--- src/rtl/bus_pkg.sv ---
// Shared constants, frame layout and helpers for the bus crossbar decoder.
// Frame = {sel, rw, addr, data}, MSB first; rw=1 write.
package bus_pkg;

  localparam int DEF_SEL_W  = 2;
  localparam int DEF_ADDR_W = 13;
  localparam int DEF_DATA_W = 32;

  localparam int ADDR_LSB = DEF_DATA_W;
  localparam int RW_BIT   = ADDR_LSB + DEF_ADDR_W;
  localparam int SEL_LSB  = RW_BIT + 1;

  typedef struct packed {
    logic [DEF_SEL_W-1:0]  sel;
    logic                  rw;
    logic [DEF_ADDR_W-1:0] addr;
    logic [DEF_DATA_W-1:0] data;
  } frame_t;

  // Field offsets for non-default widths
  function automatic int addr_lsb(input int data_w);
    return data_w;
  endfunction

  function automatic int rw_bit(input int addr_w, input int data_w);
    return data_w + addr_w;
  endfunction

  function automatic int sel_lsb(input int addr_w, input int data_w);
    return data_w + addr_w + 1;
  endfunction

  // Counter only has to reach TIMEOUT-1
  function automatic int cnt_w(input int timeout);
    return (timeout <= 2) ? 1 : $clog2(timeout);
  endfunction

endpackage

--- src/rtl/bus_slave_decode.sv ---
// Slave-id/rw decode into one-hot write/read enables.
// Id 0 and ids above NUM_SLAVES are flagged invalid.
module bus_slave_decode
  import bus_pkg::*;
#(
  parameter int NUM_SLAVES = 3,
  parameter int SEL_W      = 2
) (
  input  logic [SEL_W-1:0]      sel,
  input  logic                  rw,
  output logic [NUM_SLAVES-1:0] wen,
  output logic [NUM_SLAVES-1:0] ren,
  output logic                  invalid
);

  always_comb begin
    wen     = '0;
    ren     = '0;
    invalid = (sel == '0) || (int'(sel) > NUM_SLAVES);
    for (int k = 0; k < NUM_SLAVES; k++) begin
      if (int'(sel) == k + 1) begin
        wen[k] = rw;
        ren[k] = !rw;
      end
    end
  end

endmodule

--- src/rtl/bus_xbar_decoder_n.sv ---
// N-master grant mux with capture stage and issue stage driving
// per-slave enables until ack or timeout.
module bus_xbar_decoder_n
  import bus_pkg::*;
#(
  parameter int NUM_MASTERS = 2,
  parameter int NUM_SLAVES  = 3,
  parameter int SEL_W       = 2,
  parameter int ADDR_W      = 13,
  parameter int DATA_W      = 32,
  parameter int TIMEOUT     = 255,
  parameter int FRAME_W     = SEL_W + 1 + ADDR_W + DATA_W
) (
  input  logic                           clk,
  input  logic                           rst,
  input  logic [NUM_MASTERS*FRAME_W-1:0] m_frame,
  input  logic [NUM_MASTERS-1:0]         m_valid,
  input  logic [NUM_MASTERS-1:0]         m_grant,
  output logic [NUM_MASTERS-1:0]         m_ready,
  output logic [ADDR_W-1:0]              s_addr,
  output logic [DATA_W-1:0]              s_wdata,
  output logic [NUM_SLAVES-1:0]          s_wen,
  output logic [NUM_SLAVES-1:0]          s_ren,
  input  logic [NUM_SLAVES-1:0]          s_ack,
  output logic                           dec_err,
  output logic                           tmo_err,
  output logic                           busy
);

  localparam int A_LSB = addr_lsb(DATA_W);
  localparam int R_BIT = rw_bit(ADDR_W, DATA_W);
  localparam int S_LSB = sel_lsb(ADDR_W, DATA_W);
  localparam int CW    = cnt_w(TIMEOUT);

  logic [NUM_MASTERS-1:0] gnt_oh;
  logic [FRAME_W-1:0]     sel_frame;
  logic                   s1_valid;
  logic [FRAME_W-1:0]     s1_frame;
  logic                   s2_active;
  logic [CW-1:0]          cnt;
  logic [NUM_SLAVES-1:0]  dec_wen;
  logic [NUM_SLAVES-1:0]  dec_ren;
  logic                   dec_bad;
  logic                   ack_hit;
  logic                   tmo_hit;
  logic                   done;
  logic                   s1_adv;
  logic                   accept;

  // Descending scan: lowest-index grant bit wins
  always_comb begin
    gnt_oh    = '0;
    sel_frame = '0;
    for (int i = NUM_MASTERS - 1; i >= 0; i--) begin
      if (m_grant[i]) begin
        gnt_oh    = '0;
        gnt_oh[i] = 1'b1;
        sel_frame = m_frame[i*FRAME_W +: FRAME_W];
      end
    end
  end

  bus_slave_decode #(
    .NUM_SLAVES (NUM_SLAVES),
    .SEL_W      (SEL_W)
  ) u_dec (
    .sel     (s1_frame[S_LSB +: SEL_W]),
    .rw      (s1_frame[R_BIT]),
    .wen     (dec_wen),
    .ren     (dec_ren),
    .invalid (dec_bad)
  );

  always_comb begin
    ack_hit = s2_active && (|(s_ack & (s_wen | s_ren)));
    tmo_hit = (TIMEOUT > 0) && s2_active && !ack_hit
              && (int'(cnt) == TIMEOUT - 1);
    done    = ack_hit || tmo_hit;
    s1_adv  = s1_valid && (!s2_active || done);
    m_ready = gnt_oh & {NUM_MASTERS{!s1_valid || s1_adv}};
    accept  = |(m_valid & m_ready);
    busy    = s1_valid || s2_active;
  end

  always_ff @(posedge clk or posedge rst) begin
    if (rst) begin
      s1_valid <= 1'b0;
      s1_frame <= '0;
    end else if (accept) begin
      s1_valid <= 1'b1;
      s1_frame <= sel_frame;
    end else if (s1_adv) begin
      s1_valid <= 1'b0;
    end
  end

  always_ff @(posedge clk or posedge rst) begin
    if (rst) begin
      s2_active <= 1'b0;
      s_wen     <= '0;
      s_ren     <= '0;
      s_addr    <= '0;
      s_wdata   <= '0;
      cnt       <= '0;
      dec_err   <= 1'b0;
      tmo_err   <= 1'b0;
    end else begin
      dec_err <= s1_adv && dec_bad;
      tmo_err <= tmo_hit;
      if (s1_adv && !dec_bad) begin
        s2_active <= 1'b1;
        s_wen     <= dec_wen;
        s_ren     <= dec_ren;
        s_addr    <= s1_frame[A_LSB +: ADDR_W];
        s_wdata   <= s1_frame[DATA_W-1:0];
        cnt       <= '0;
      end else if (done || s1_adv) begin
        // Completion, abort, or a dropped bad frame leaves S2 idle
        s2_active <= 1'b0;
        s_wen     <= '0;
        s_ren     <= '0;
      end else if (s2_active) begin
        cnt <= cnt + 1'b1;
      end
    end
  end

endmodule

--- config.mk ---
export PLATFORM = asap7
export DESIGN_NAME = bus_xbar_decoder_n
export DESIGN_NICKNAME = d
export VERILOG_FILES = /design/src/rtl/bus_pkg.sv /design/src/rtl/bus_slave_decode.sv /design/src/rtl/bus_xbar_decoder_n.sv
export SDC_FILE = /design/constraint.sdc
export NUM_CORES = 1
export LEC_CHECK = 0
export BUFFER_PORTS_ARGS = -buffer_cell BUFx2_ASAP7_75t_R
export CAP_MARGIN = 10
export CELL_PAD_IN_SITES_DETAIL_PLACEMENT = 1
export CELL_PAD_IN_SITES_GLOBAL_PLACEMENT = 1
export CORE_MARGIN = 1.5
export CORE_UTILIZATION = 43
export CORNER = WC
export DETAILED_ROUTE_END_ITERATION = 12
export PLACE_DENSITY = 0.86
export SYNTH_ARGS = -nofsm -noshare
export SYNTH_HDL_FRONTEND = slang
export SYNTH_SLANG_ARGS = --single-unit
--- constraint.sdc ---
# times in ps, capacitances in fF
create_clock -name clk -period 710 [get_ports clk]
set_clock_uncertainty 5 [all_clocks]
set_input_delay 142 -clock clk [delete_from_list [all_inputs] [get_ports clk]]
set_output_delay 142 -clock clk [all_outputs]
set_load 5 [all_outputs]
--- asap7_excerpts/config.mk ---
# From asap7/config.mk (excerpt)
# The design's config.mk overrides what is set with ?=.
export DONT_USE_CELLS          = *x1p*_ASAP7* *xp*_ASAP7*
export DONT_USE_CELLS          += SDF* ICG*
export IO_PLACER_H             ?= M4
export IO_PLACER_V             ?= M5
export MIN_ROUTING_LAYER       ?= M2
export MIN_CLK_ROUTING_LAYER   ?= M4
export MAX_ROUTING_LAYER       ?= M7
--- asap7_excerpts/tech.lef ---
# From asap7/lef/asap7_tech_1x_201209.lef (excerpt)
LAYER M1
  TYPE ROUTING ;
  DIRECTION VERTICAL ;
  PITCH 0.036 ;
  WIDTH 0.018 ;
END M1
LAYER M2
  TYPE ROUTING ;
  DIRECTION HORIZONTAL ;
  WIDTH 0.018 ;
  PITCH 0.045 0.036 ;
END M2
LAYER M3
  TYPE ROUTING ;
  DIRECTION VERTICAL ;
  PITCH 0.036 ;
  WIDTH 0.018 ;
END M3
LAYER M4
  TYPE ROUTING ;
  DIRECTION HORIZONTAL ;
  PITCH 0.048 ;
  WIDTH 0.024 ;
END M4
LAYER M5
  TYPE ROUTING ;
  DIRECTION VERTICAL ;
  PITCH 0.048 ;
  WIDTH 0.024 ;
END M5
LAYER M6
  TYPE ROUTING ;
  DIRECTION HORIZONTAL ;
  PITCH 0.064 ;
  WIDTH 0.032 ;
END M6
LAYER M7
  TYPE ROUTING ;
  DIRECTION VERTICAL ;
  PITCH 0.064 ;
  WIDTH 0.032 ;
  TYPE ROUTING ;
  DIRECTION VERTICAL ;
END M7
# From asap7/lef/asap7sc7p5t_28_R_1x_220121a.lef (excerpt)
SITE asap7sc7p5t
  CLASS CORE ;
  SIZE 0.054 BY 0.270 ;
END asap7sc7p5t
--- asap7_excerpts/setRC.tcl ---
# From asap7/setRC.tcl (excerpt)
# kohm/um and fF/um, for estimates until the routed wires are extracted.
set_layer_rc -layer M2 -resistance 4.62311E-02 -capacitance 1.84542E-01
set_layer_rc -layer M3 -resistance 3.63251E-02 -capacitance 1.53955E-01
set_layer_rc -layer M4 -resistance 2.03083E-02 -capacitance 1.89434E-01
set_layer_rc -layer M5 -resistance 1.93005E-02 -capacitance 1.71593E-01
set_layer_rc -layer M6 -resistance 1.18619E-02 -capacitance 1.76146E-01
set_layer_rc -layer M7 -resistance 1.25311E-02 -capacitance 1.47030E-01
set_wire_rc -signal -resistance 3.23151E-02 -capacitance 1.73323E-01
set_wire_rc -clock -resistance 5.13971E-02 -capacitance 1.44549E-01
--- asap7_excerpts/cells.lib ---
/* Parts of the Liberty data used for synthesis and timing (excerpt, values as in the source).
   Cells: for some kinds of gate, the type with the most instances after synthesis of the first run.
   It also covers part of the worst setup path after synthesis of the first run. Delay tables are
   given for some arcs of that path, cut to the rows and columns near its slews and loads. The other
   tables are samples, cut to their first index points. All files have the units and conditions of
   the first. Everything else is left out. */
/* asap7/lib/NLDM/asap7sc7p5t_AO_RVT_SS_nldm_211120.lib.gz */
library (asap7sc7p5t_AO_RVT_SS_nldm_211120) {
  delay_model : table_lookup;
  capacitive_load_unit (1,ff);
  leakage_power_unit : "1pW";
  time_unit : "1ps";
  voltage_unit : "1V";
  nom_temperature : 100;
  nom_voltage : 0.63;
  operating_conditions (PVT_0P63V_100C) {
    process : 1;
    temperature : 100;
    voltage : 0.63;
  }
  cell (AO22x1_ASAP7_75t_R) {
    area : 0.13122;
    leakage_power () {
      value : 1510.12;
    }
    pin (Y) {
      direction : output;
      function : "(A1 * A2) + (B1 * B2)";
    }
    pin (A1) {
      direction : input;
      capacitance : 0.347415;
    }
    pin (A2) {
      direction : input;
      capacitance : 0.380679;
    }
    pin (B1) {
      direction : input;
      capacitance : 0.36981;
    }
    pin (B2) {
      direction : input;
      capacitance : 0.395381;
    }
  }
}
/* asap7/lib/NLDM/asap7sc7p5t_INVBUF_RVT_SS_nldm_220122.lib.gz */
library (asap7sc7p5t_INVBUF_RVT_SS_nldm_211120) {
  cell (INVx1_ASAP7_75t_R) {
    area : 0.04374;
    leakage_power () {
      value : 707.158;
    }
    pin (Y) {
      direction : output;
      function : "!A";
    }
    pin (A) {
      direction : input;
      capacitance : 0.578766;
    }
  }
}
/* asap7/lib/NLDM/asap7sc7p5t_OA_RVT_SS_nldm_211120.lib.gz */
library (asap7sc7p5t_OA_RVT_SS_nldm_211120) {
  lu_table_template (delay_template_7x7_x1) {
    variable_1 : input_net_transition;
    variable_2 : total_output_net_capacitance;
  }
  cell (OA21x2_ASAP7_75t_R) {
    area : 0.10206;
    leakage_power () {
      value : 2495.68;
    }
    pin (Y) {
      direction : output;
      function : "(A1 * B) + (A2 * B)";
    }
    pin (A1) {
      direction : input;
      capacitance : 0.513005;
    }
    pin (A2) {
      direction : input;
      capacitance : 0.542924;
    }
    pin (B) {
      direction : input;
      capacitance : 0.531608;
    }
  }
  cell (OA31x2_ASAP7_75t_R) {
    area : 0.2187;
    pin (Y) {
      direction : output;
      function : "(A1 * B1) + (A2 * B1) + (A3 * B1)";
      timing () {
        related_pin : "A2";
        timing_sense : positive_unate;
        timing_type : combinational;
        cell_fall (delay_template_7x7_x1) {
          index_1 ("40, 80");
          index_2 ("1.44, 2.88");
          values ( \
            "44.241, 49.5904", \
            "51.0104, 56.6557" \
          );
        }
      }
    }
    pin (A1) {
      direction : input;
      capacitance : 0.82115;
    }
    pin (A2) {
      direction : input;
      capacitance : 0.825409;
    }
    pin (A3) {
      direction : input;
      capacitance : 1.00409;
    }
    pin (B1) {
      direction : input;
      capacitance : 0.466158;
    }
  }
}
/* asap7/lib/NLDM/asap7sc7p5t_SEQ_RVT_SS_nldm_220123.lib */
library (asap7sc7p5t_SEQ_RVT_SS_nldm_220123) {
  lu_table_template (delay_template_7x7) {
    variable_1 : input_net_transition;
    variable_2 : total_output_net_capacitance;
  }
  power_lut_template (passive_power_template_7x1) {
    variable_1 : input_transition_time;
  }
  cell (DFFASRHQNx1_ASAP7_75t_R) {
    area : 0.37908;
    leakage_power () {
      value : 4004.39;
    }
    pin (QN) {
      direction : output;
      function : "IQN";
      timing () {
        related_pin : "CLK";
        timing_sense : non_unate;
        timing_type : rising_edge;
        cell_fall (delay_template_7x7) {
          index_1 ("5, 10");
          index_2 ("2.88, 5.76, 11.52");
          values ( \
            "103.894, 124.444, 157.11", \
            "105.75, 126.286, 158.988" \
          );
        }
      }
    }
    pin (CLK) {
      direction : input;
      capacitance : 0.433982;
      internal_power () {
        when : "(!D * !RESETN * !SETN * !QN)";
        rise_power (passive_power_template_7x1) {
          index_1 ("5, 10, 20");
          values ( \
            "0.212268, 0.210696, 0.208206" \
          );
        }
      }
    }
    pin (D) {
      direction : input;
      capacitance : 0.527811;
    }
    pin (RESETN) {
      direction : input;
      capacitance : 0.704025;
    }
    pin (SETN) {
      direction : input;
      capacitance : 1.02641;
    }
    ff (IQN,IQNN) {
      clear : "!SETN";
      clocked_on : "CLK";
      next_state : "!D";
      preset : "!RESETN";
    }
  }
}
/* asap7/lib/NLDM/asap7sc7p5t_SIMPLE_RVT_SS_nldm_211120.lib.gz */
library (asap7sc7p5t_SIMPLE_RVT_SS_nldm_211120) {
  lu_table_template (delay_template_7x7_x1) {
    variable_1 : input_net_transition;
    variable_2 : total_output_net_capacitance;
  }
  cell (AND3x1_ASAP7_75t_R) {
    area : 0.08748;
    pin (Y) {
      direction : output;
      function : "(A * B * C)";
      timing () {
        related_pin : "C";
        timing_sense : positive_unate;
        timing_type : combinational;
        cell_fall (delay_template_7x7_x1) {
          index_1 ("10, 20");
          index_2 ("1.44, 2.88");
          values ( \
            "27.985, 35.3525", \
            "31.6213, 39.0076" \
          );
        }
      }
    }
    pin (A) {
      direction : input;
      capacitance : 0.548668;
    }
    pin (B) {
      direction : input;
      capacitance : 0.511133;
    }
    pin (C) {
      direction : input;
      capacitance : 0.510343;
    }
  }
  cell (NAND2x1_ASAP7_75t_R) {
    area : 0.08748;
    leakage_power () {
      value : 1019.9;
    }
    pin (Y) {
      direction : output;
      function : "(!A) + (!B)";
    }
    pin (A) {
      direction : input;
      capacitance : 0.924899;
    }
    pin (B) {
      direction : input;
      capacitance : 0.924444;
    }
  }
  cell (NOR2x1_ASAP7_75t_R) {
    area : 0.08748;
    pin (Y) {
      direction : output;
      function : "(!A * !B)";
      timing () {
        related_pin : "A";
        timing_sense : negative_unate;
        timing_type : combinational;
        cell_rise (delay_template_7x7_x1) {
          index_1 ("20, 40, 80");
          index_2 ("2.88, 5.76, 11.52");
          values ( \
            "32.4145, 50.7577, 87.365", \
            "37.6717, 56.067, 92.5607", \
            "45.6601, 66.0198, 102.768" \
          );
        }
      }
    }
    pin (A) {
      direction : input;
      capacitance : 0.940205;
    }
    pin (B) {
      direction : input;
      capacitance : 0.955654;
    }
  }
  cell (OR4x1_ASAP7_75t_R) {
    area : 0.10206;
    pin (Y) {
      direction : output;
      function : "(A) + (B) + (C) + (D)";
      timing () {
        related_pin : "A";
        timing_sense : positive_unate;
        timing_type : combinational;
        cell_fall (delay_template_7x7_x1) {
          index_1 ("40, 80");
          index_2 ("2.88, 5.76, 11.52");
          values ( \
            "73.6193, 90.342, 119.919", \
            "83.9587, 100.724, 130.36" \
          );
        }
      }
    }
    pin (A) {
      direction : input;
      capacitance : 0.553988;
    }
    pin (B) {
      direction : input;
      capacitance : 0.50988;
    }
    pin (C) {
      direction : input;
      capacitance : 0.505853;
    }
    pin (D) {
      direction : input;
      capacitance : 0.524946;
    }
  }
}
# Use of the excerpt's cells after synthesis of the first run
# synth_cells_by_type
lib_cell	n	area_um2
DFFASRHQNx1	111	42.078
NAND2x1	101	8.835
OA21x2	95	9.696
INVx1	65	2.843
AO22x1	48	6.299
AND3x1	5	0.437
OA31x2	3	0.656
OR4x1	3	0.306
NOR2x1	3	0.262
other types (22)	78	8.077
all cells	512	79.490

# Cell delays on the worst setup path before layout of the first run
# No wires, ideal clock.
# synth_launch
path_kind	flip-flop to output port
launch_clk_at_ps	0.0
# synth_arcs
lib_cell	pins	edges	in_slew_ps	fanout	load_cap_fF	cell_delay_ps	t_out_ps
DFFASRHQNx1	CLK to QN	rise to fall	0.0	6	4.10	110.7	110.7
OR4x1	A to Y	fall to fall	71.5	4	3.50	85.3	196.1
OA31x2	A2 to Y	fall to fall	50.7	2	0.93	44.1	240.2
AND3x1	C to Y	fall to fall	18.0	3	2.34	35.5	275.7
NOR2x1	A to Y	fall to rise	28.0	1	5.00	48.0	323.7
# synth_capture
t_arrival_ps	323.7
t_required_ps	563.0
setup_slack_ps	239.3

==> results of run 1 <==
-- synth_stat cells, types with 3 or more instances --
master,instances,share of area [%]
DFFASRHQNx1,111,53
NAND2x1,101,11
OA21x2,95,12
INVx1,65,3.6
AO22x1,48,7.9
BUFx2,23,2.1
AND2x2,7,0.77
BUFx3,7,0.77
AO32x1,6,0.88
BUFx6f,6,1.1
AND3x1,5,0.55
OAI21x1,5,0.73
BUFx4f,4,0.59
OR3x1,4,0.44
NOR2x1,3,0.33
OA211x2,3,0.44
OA31x2,3,0.83
OR4x1,3,0.39
-- cell type report --
class | count | area, sq um
Clock inverter | 3 | 0.219
Sequential cell | 111 | 42.1
Tap cell | 98 | 2.86
Timing Repair Buffer | 169 | 12.7
Fill cell | 1267 | 81.7
Inverter | 65 | 2.89
Multi-Input combinational cell | 294 | 30.6
Tie cell | 111 | 4.86
Clock buffer | 12 | 1.34
-- path summary, 6_finish.rpt --
check | to | slack (ps) | from | cells past startpoint
worst max-delay path | m_ready[1] | 91 | cnt[1]$_DFFE_PP0P_ | 5
worst min-delay path | s1_valid$_DFFE_PP0P_ | 71 | m_valid[1] | 2
worst max register to register | s_wdata[10]$_DFFE_PP0P_ | 112 | cnt[1]$_DFFE_PP0P_ | 5
worst min register to register | s_wdata[17]$_DFFE_PP0P_ | 93 | s1_frame[17]$_DFFE_PP0P_ | 2
max in group asynchronous | s1_frame[25]$_DFFE_PP0P_ | 437 | rst | 3
min in group asynchronous | s1_frame[7]$_DFFE_PP0P_ | 95 | rst | 2
-- through the flow --
| stage | util [%] | hold slack [ps] | power [uW] | cells |
|---|---|---|---|---|
| after CTS | 54.4 | 67.9 | 266 | 863 |
| after detailed placement | 53.5 | 100 | 196 | 848 |
| after global routing | 54.4 | 62.8 | 275 | 863 |
| after floorplan | - | 98.2 | 183 | 622 |
| after global placement | 53.5 | 101 | 194 | 848 |
| final | 54.4 | 70.6 | 265 | 863 |
-- flip-flops by register name, indices dropped and copies added, names as in the netlist --
| name | count |
|---|---|
| s_ren | 3 |
| s_wdata | 32 |
| s_addr | 13 |
| s2_active | 1 |
| dec_err | 1 |
| s_wen | 3 |
| cnt | 8 |
| s1_valid | 1 |
| s1_frame | 48 |
| tmo_err | 1 |
-- worst max-delay path, delay by kind of cell (launching register included) --
kind                   cells  cell delay [ps]
AOI/OAI and AO/OA          1               47
buffers and inverters      1               43
DFF                        1              132
and+or+nand+nor            3              150
-- cells by family (layout without fill, tap and decap cells) --
group / count (synthesis) / after routing / share of synthesized area, %
AO/OA/AOI/OAI: 165 / 165 / 23.9
AND/OR/NAND/NOR: 128 / 128 / 14.5
flip-flops: 111 / 111 / 52.9
buffers and inverters: 106 / 249 / 8.47
other: 1 / 111 / 0.0550
XOR/XNOR: 1 / 1 / 0.202
-- per-layer routing --
layer / share of wire (%) / up-vias / GRT usage (%)
M4: 8.8 / 115 / 2.69
M3: 50 / 334 / 16.4
M2: 35 / 3102 / 16.5
M7: 0 / - / 0
M1: - / 2079 / -
M6: 0 / 0 / 0
M5: 6.9 / 2 / 4.08
-- power by group through the flow --
stage / clock (uW) / combinational, uW / sequential, uW
floorplan: 0 / 40.5 / 143
global placement: 0 / 50.4 / 144
detailed placement: 0 / 51.8 / 144
CTS: 73.5 / 52.1 / 141
global route: 77.8 / 55.0 / 142
finish: 72.5 / 52.0 / 141
==> flow_summary.ini, run 1 <==
[run_status]
outcome = complete, no violations

[placement]
pre_cts_slack_ps = 132
place_area_sq_um = 96.0
portBuffers = 160
gp_congestion = 0.549
dpl.hpwl_um = 1430

[power]
intPower_uw = 184
power_density_nw_per_um2 = 2720
clkPwrFrac_pct = 27.4
p_leak_uw = 0.977
vdd_ir_drop_max_uv = 926
p_seq_share_pct = 53.0
power_switching_uw = 79.9
netSwitchingFraction_pct = 30.2
combinationalPowerShare_pct = 19.6

[critical_path]
cp-end-kind = output port
startpoint_type = register
worstPathMaxFanout = 6
crit_arrival_ps = 472
path_cells = OR4x1 > OA31x2 > AND3x1 > NOR2x1 > BUFx2
cp_slowest_cell = DFFASRHQNx1
max_stage_delay_ps = 132
cp.required_ps = 563
crit_type = register to output port

[layout]
area_growth_pct = 22.8
drive_gt1_share_pct = 39.0
diodes = 0
final_cell_mix = BUFx2 (164), DFFASRHQNx1 (111), TIEHIx1 (111), NAND2x1 (101), OA21x2 (95)
final_common_cell = BUFx2
nets = 866
design_area_sq_um = 97.6

[clocking]
cts_hold_buf = 0
cts_tree = built
cts_setup_buffers = 0
htree_levels = 3
cts_resized = 0
cts_made_buffers = 9
root_buffer = BUFx4
clkLatencyLatePin_ps = 98
cts_num_sinks = 111
clock_path_buffers = 2
clk_pin_slew_ps = 44

[global_route]
first_global_vias = 5593
grt_pass1_wl_um = 2890
grt_max_degree = 74
grt_use_total_pct = 8.09
overflow = 0

[yosys]
synth_area_per_cell_sq_um = 0.155
post_synth_num_cell_types = 31
syn_inst = 512
syn_area_sq_um = 79.5
seq_area_frac_synth_pct = 52.9
yosysWarningCount = 1
postSynth.asyncResetShare_pct = 100
synth_seq_cells = 111
synth_ff_type = DFFASRHQNx1

[timing]
rsz0062_at_grt = false
finalSetupViolations = 0
fmax_mhz = 1620
timing_hold_violations_final = 0
slew_headroom_pct = 21.3
fin_crit_sh_pct = 87.2
fin_ws_ps = 91.2
post-route-min-period_ps = 619
fin_setup_tns_ps = 0
drv_slew = 0
max_slew.worst_pin.slew_ps = 252

[floorplan]
die_w_um = 16.6
core_area_sq_um = 179
num_rows = 49
initial_utilization_pct = 44.3
dieArea_sq_um = 275
ios = 161
die_h_um = 16.6

[detailed_routing]
vias_per_cell = 6.53
m2_length_um = 633
drc = 0
wl_m4_um = 162
antenna_left = 0
drt_iter0_drc = 117
drtPass1Iterations = 2
route.m3.wl_um = 910
routed_wl_um = 1830
wire_per_inst_um = 2.13
dr_total_vias = 5632

[min_path]
hold_path_class = primary input to register

[job]
drv_cap = 0
(Power assumes the default switching activity.)
==> run 2: changes to the inputs <==
ABC_AREA = 1   (was not set)
CORE_UTILIZATION = 45   (was 43)
PLACE_DENSITY = 0.87   (was 0.86)
==> run 2 against run 1 <==
  * Fmax increased by 0.98%
  * Combinational power increased by 96%
  * Worst setup slack improved by 6.0 ps
  * Flip-flop and latch count unchanged
  * Non-clock buffer count increased by 3
  * Count of clock-buffer cells in the layout decreased by 3
  * Core utilization increased by 0.49 points
  * Hold slack got worse by 6.0 ps
  * Largest cell class is now multi-input combinational cells
  * Largest power group unchanged
==> flow_summary.ini, run 2 <==
[layout]
multi_input_area_sq_um = 43.7
nets = 981
largest_reg_flops = 48
area_growth_pct = 19.9
fillers = 1453
finalCoreUtilization_pct = 54.9
top_regs = s1_frame (48), s_wdata (32), s_addr (13)
top_register = s1_frame
final_common_cell = BUFx2
diodes = 0
final_cell_mix = BUFx2 (163), DFFASRHQNx1 (111), TIEHIx1 (111), INVx1 (109), NOR2x1 (62)
drive_gt1_share_pct = 28.5
regArea_sq_um = 42.1

[power]
p_leak_uw = 1.07
vdd_ir_drop_max_uv = 988
power_density_nw_per_um2 = 2900

[timing]
max_slew.worst_pin.slew_ps = 237
fin_ws_ps = 97.2
post-route-min-period_ps = 613
fin_setup_tns_ps = 0
hold_slack_ps = 64.6
slew_headroom_pct = 26.0
fin_crit_sh_pct = 86.3
rsz0062_at_grt = false
drv_slew = 0
finalSetupViolations = 0
timing_hold_violations_final = 0
fmax_mhz = 1630

[critical_path]
crit_arrival_ps = 466
startpoint_type = register
worstPathMaxFanout = 4
timing.reg2reg.setup_slack_ps = 132
crit_type = register to output port
cp_slowest_cell = DFFASRHQNx1
cp-end-kind = output port
worstRegToRegCells = 10
r2r_end = cnt[2]$_DFFE_PP0P_
path_cells = NOR2x2 > AND2x4 > INVx2 > NOR2x2 > NOR3x2 > AOI21x1 > BUFx2
timing.rr.start = s2_active$_DFFE_PP0P_
max_stage_delay_ps = 132
cp.required_ps = 563
cp_common_cell = NOR2x2

[floorplan]
initial_utilization_pct = 45.8
num_rows = 53
die_h_um = 17.5
ios = 161
core_area_sq_um = 208
die_w_um = 17.5
dieArea_sq_um = 308

[yosys]
seq_area_frac_synth_pct = 44.2
yosysWarningCount = 1
post_synth_num_cell_types = 28
synthTopCellsByCount = DFFASRHQNx1 (111), INVx1 (110), NOR2x1 (62)
syn_area_sq_um = 95.2
postSynth.asyncResetShare_pct = 100
synth_area_leaders = DFFASRHQNx1 (44%), AO22x1 (7.4%), NAND3x2 (6.7%)
synth_seq_cells = 111
synth_area_per_cell_sq_um = 0.153
synth_top_area_cell = DFFASRHQNx1
yosysMostFrequentCell = DFFASRHQNx1
syn_inst = 624
synth_ff_type = DFFASRHQNx1
yosys.area.top_type_share_pct = 44.2

[clocking]
clk_pin_slew_ps = 52
cts_tree = built
cts_made_buffers = 9
clock_path_buffers = 2
clkLatencyLatePin_ps = 101
cts_num_sinks = 111
cts_resized = 0
cts_setup_buffers = 0
root_buffer = BUFx4
cts_hold_buf = 0
htree_levels = 3

[detailed_routing]
antenna_left = 0
drc = 0
wire_per_inst_um = 1.92
drt_iter0_drc = 93
dr_total_vias = 6128
vias_per_cell = 6.21
drtPass1Iterations = 3
routed_wl_um = 1900

[placement]
portBuffers = 160
gp_congestion = 0.523
dpl.hpwl_um = 1470
pre_cts_slack_ps = 122

[job]
drv_cap = 0

[run_status]
outcome = complete, no violations

[global_route]
overflow = 0
grt_max_degree = 58
grt_pass1_wl_um = 3070
first_global_vias = 6146
grt_use_total_pct = 7.73

[min_path]
hold_path_class = primary input to async pin
-- run 2: cell count changes after synthesis, moves of 7 or more --
cell / delta
OA21x2: -94
NAND2x1: -62
NOR2x1: +59
OAI21x1: +47
AO21x1: +45
INVx1: +45
NAND3x1: +29
NAND3x2: +22
NAND2x2: +21
INVx2: +7
-- run 2: how the worst max path moves through the flow --
stage,start,endpoint,slack (ps),cells after the start
2_1_floorplan,rst,cnt[0]$_DFFE_PP0P_,40,1
3_3_place_gp,s_ack[2],s_wdata[9]$_DFFE_PP0P_,132,9
3_5_place_dp,s_ack[2],s_wdata[12]$_DFFE_PP0P_,122,9
4_1_cts,cnt[2]$_DFFE_PP0P_,m_ready[1],93,7
5_1_grt,s2_active$_DFFE_PP0P_,m_ready[1],75,6
6_report,cnt[2]$_DFFE_PP0P_,m_ready[1],97,7
-- run 2: layout make-up --
class                   instances  share of cell area (%)
clock inverters                 7                    1.06
flip-flops and latches        111                    36.9
clock buffers                   9                   0.805
tie cells                     111                    4.25
well taps                     106                    2.71
repair buffers                172                    11.4
multi-input cells             354                    38.3
inverters                     117                    4.61
-- run 2: where the power goes --
group          leakage [uW]  switching (uW)  total, uW  internal [uW]
clock                0.0287            53.7       77.9           24.3
sequential            0.277            6.68        151            144
combinational         0.764            57.6        102           43.7
total                  1.07             118        331            212
-- run 2: routing by layer --
layer / GRT usage, % / vias up / wire length [um]
M3: 15.8 / 311 / 933
M7: 0 / - / 0
M2: 16.1 / 3340 / 679
M1: - / 2366 / -
M5: 3.16 / 0 / 116
M6: 0 / 0 / 0
M4: 2.80 / 111 / 167
-- run 2: through the flow --
step                      instances  cell area [sq um]  total power [uW]
after floorplan                 734                100               244
after global placement          971                112               255
after detailed placement        971                112               257
after CTS                       987                114               333
after global routing            987                114               343
final                           987                114               331
-- run 2: critical path: cells and delay by family (launching register included) --
family / cells / cell delay (ps)
AND/OR/NAND/NOR: 4 / 121
flip-flops: 1 / 132
buffers and inverters: 2 / 72
AO/OA/AOI/OAI: 1 / 38
-- run 2: cells by family after synthesis --
family,Yosys count,share of synthesized area (%)
AO/OA/AOI/OAI,160,19.1
XOR/XNOR,1,0.169
buffers and inverters,158,9.80
flip-flops,111,44.2
other,1,0.0460
AND/OR/NAND/NOR,193,26.6
==> run 3: changes to the inputs <==
ABC_AREA = not set   (was 1)
CORE_UTILIZATION = 43   (was 45)
PLACE_DENSITY = 0.86   (was 0.87)
REMOVE_ABC_BUFFERS = 1   (was not set)
==> run 3 against run 2 <==
  * Core utilization decreased by 0.35 points
  * Sequential power is 7% lower
  * Count of clock-buffer cells in the layout grew 6
  * First-iteration DRC count up 27%
  * Wire length down 3.7%
  * Final cell count is 12% lower
  * Flip-flop and latch count unchanged
  * Design area shrank 14%
  * Non-clock buffer count shrank 3
  * Via count fell by 8.3%
  * Power decreased by 17%
  * Global-route usage up 0.31 points
  * Largest power group unchanged
  * Critical endpoint unchanged
==> flow_summary.ini, run 3 (synthesized netlist as in run 1, its figures left out) <==
[layout]
nets = 866
fillers = 1260
area_growth_pct = 23.1
final_cell_mix = BUFx2 (166), DFFASRHQNx1 (111), TIEHIx1 (111), NAND2x1 (101), OA21x2 (95)
final_common_cell = BUFx2
top_regs = s1_frame (48), s_wdata (32), s_addr (13)
drive_gt1_share_pct = 39.0
largest_reg_flops = 48
finalCoreUtilization_pct = 54.6
top_register = s1_frame
diodes = 0
design_area_sq_um = 97.8

[detailed_routing]
vias_per_cell = 6.50
routed_wl_um = 1830
m2_length_um = 665
drtPass1Iterations = 4
top_layer_used = M5
drc = 0
route.m3.wl_um = 888
wl_m4_um = 168
antenna_left = 0
drt_iter0_drc = 118
wire_per_inst_um = 2.11
dr_total_vias = 5618

[job]
drv_cap = 0

[power]
combinationalPowerShare_pct = 19.0
vdd_ir_drop_max_uv = 1010
power_switching_uw = 79.5
intPower_uw = 194
p_seq_share_pct = 51.4
total_power_uw = 274
netSwitchingFraction_pct = 29.0
clkPwrFrac_pct = 29.7
power_density_nw_per_um2 = 2800
p_leak_uw = 0.978

[floorplan]
dieArea_sq_um = 275
ios = 161
initial_utilization_pct = 44.3
num_rows = 49
core_area_sq_um = 179
die_h_um = 16.6
die_w_um = 16.6

[timing]
finalSetupViolations = 0
rsz0062_at_grt = false
max_slew.worst_pin.slew_ps = 200
timing_hold_violations_final = 0
fin_setup_tns_ps = 0
drv_slew = 0
slew_headroom_pct = 37.6
fmax_mhz = 1610
fin_crit_sh_pct = 87.4
post-route-min-period_ps = 621
fin_ws_ps = 89.4

[clocking]
cts_made_buffers = 9
cts_tree = built
root_buffer = BUFx4
clkLatencyLatePin_ps = 98
cts_hold_buf = 0
cts_num_sinks = 111
cts_setup_buffers = 0
clk_pin_slew_ps = 44
clock_path_buffers = 2
htree_levels = 3
cts_resized = 0

[placement]
dpl.hpwl_um = 1420
gp_congestion = 0.568
place_area_sq_um = 95.9
pre_cts_slack_ps = 156
portBuffers = 160

[run_status]
outcome = complete, no violations

[min_path]
hold_path_class = primary input to async pin

[critical_path]
path_cells = OR4x1 > OA31x2 > AND3x1 > NOR2x1 > BUFx2
path_delay_family = simple AND/OR/NAND/NOR gates
cp_slowest_cell = DFFASRHQNx1
cp-end-kind = output port
startpoint_type = register
crit_type = register to output port
crit_arrival_ps = 474
worstPathMaxFanout = 8
cp.required_ps = 563
max_stage_delay_ps = 140
cp.buffers_inverters = 1

[global_route]
grt_max_degree = 63
grt_use_total_pct = 8.04
overflow = 0
grt_pass1_wl_um = 2900
first_global_vias = 5529
[run 3: power groups by stage]
stage	registers, uW	logic (uW)	clock network (uW)
floorplan	143	39.8	0
global placement	144	50.5	0
detailed placement	144	51.6	0
CTS	141	52.0	82.4
global route	142	55.0	86.7
finish	141	52.0	81.3
[run 3: path summary, 6_finish.rpt]
kind	endpoint	slack (ps)	startpoint	depth (start not counted)
max	m_ready[1]	89	s2_active$_DFFE_PP0P_	5
min	s1_frame[35]$_DFFE_PP0P_	71	rst	2
max reg2reg	s_addr[3]$_DFFE_PP0P_	148	cnt[1]$_DFFE_PP0P_	5
min reg2reg	s_wdata[23]$_DFFE_PP0P_	90	s1_frame[23]$_DFFE_PP0P_	2
max in group asynchronous	s1_frame[37]$_DFFE_PP0P_	441	rst	3
min in group clk	s1_valid$_DFFE_PP0P_	74	m_valid[1]	2
[run 3: routing by layer]
layer | track usage, % | vias to the layer above
M7 | 0 | -
M4 | 2.45 | 98
M1 | - | 2080
M5 | 3.36 | 0
M3 | 15.9 | 340
M6 | 0 | 0
M2 | 17.6 | 3100
[run 3: worst register-to-register path: cells and delay by family, from the launching register on]
family                 cells  stage delay (ps)
AO/OA/AOI/OAI              2              169
AND/OR/NAND/NOR            2              140
flip-flops                 1              129
buffers and inverters      1               93
[run 3: metrics by stage]
step	std cells	hold WS, ps
CTS	864	70.0
detailed placement	848	101
global route	864	65.6
floorplan	581	98.3
global placement	848	101
finish	864	71.1
[run 3: area by class of cell]
class | instances | area [sq um] | share of cell area [%]
clock inverters | 1 | 0.0875 | 0.0894
tie cells | 111 | 4.86 | 4.96
well taps | 98 | 2.86 | 2.92
repair buffers | 169 | 12.6 | 12.9
flip-flops and latches | 111 | 42.1 | 43.0
clock buffers | 15 | 1.82 | 1.86
multi-input cells | 294 | 30.6 | 31.3
inverters | 65 | 2.89 | 2.95
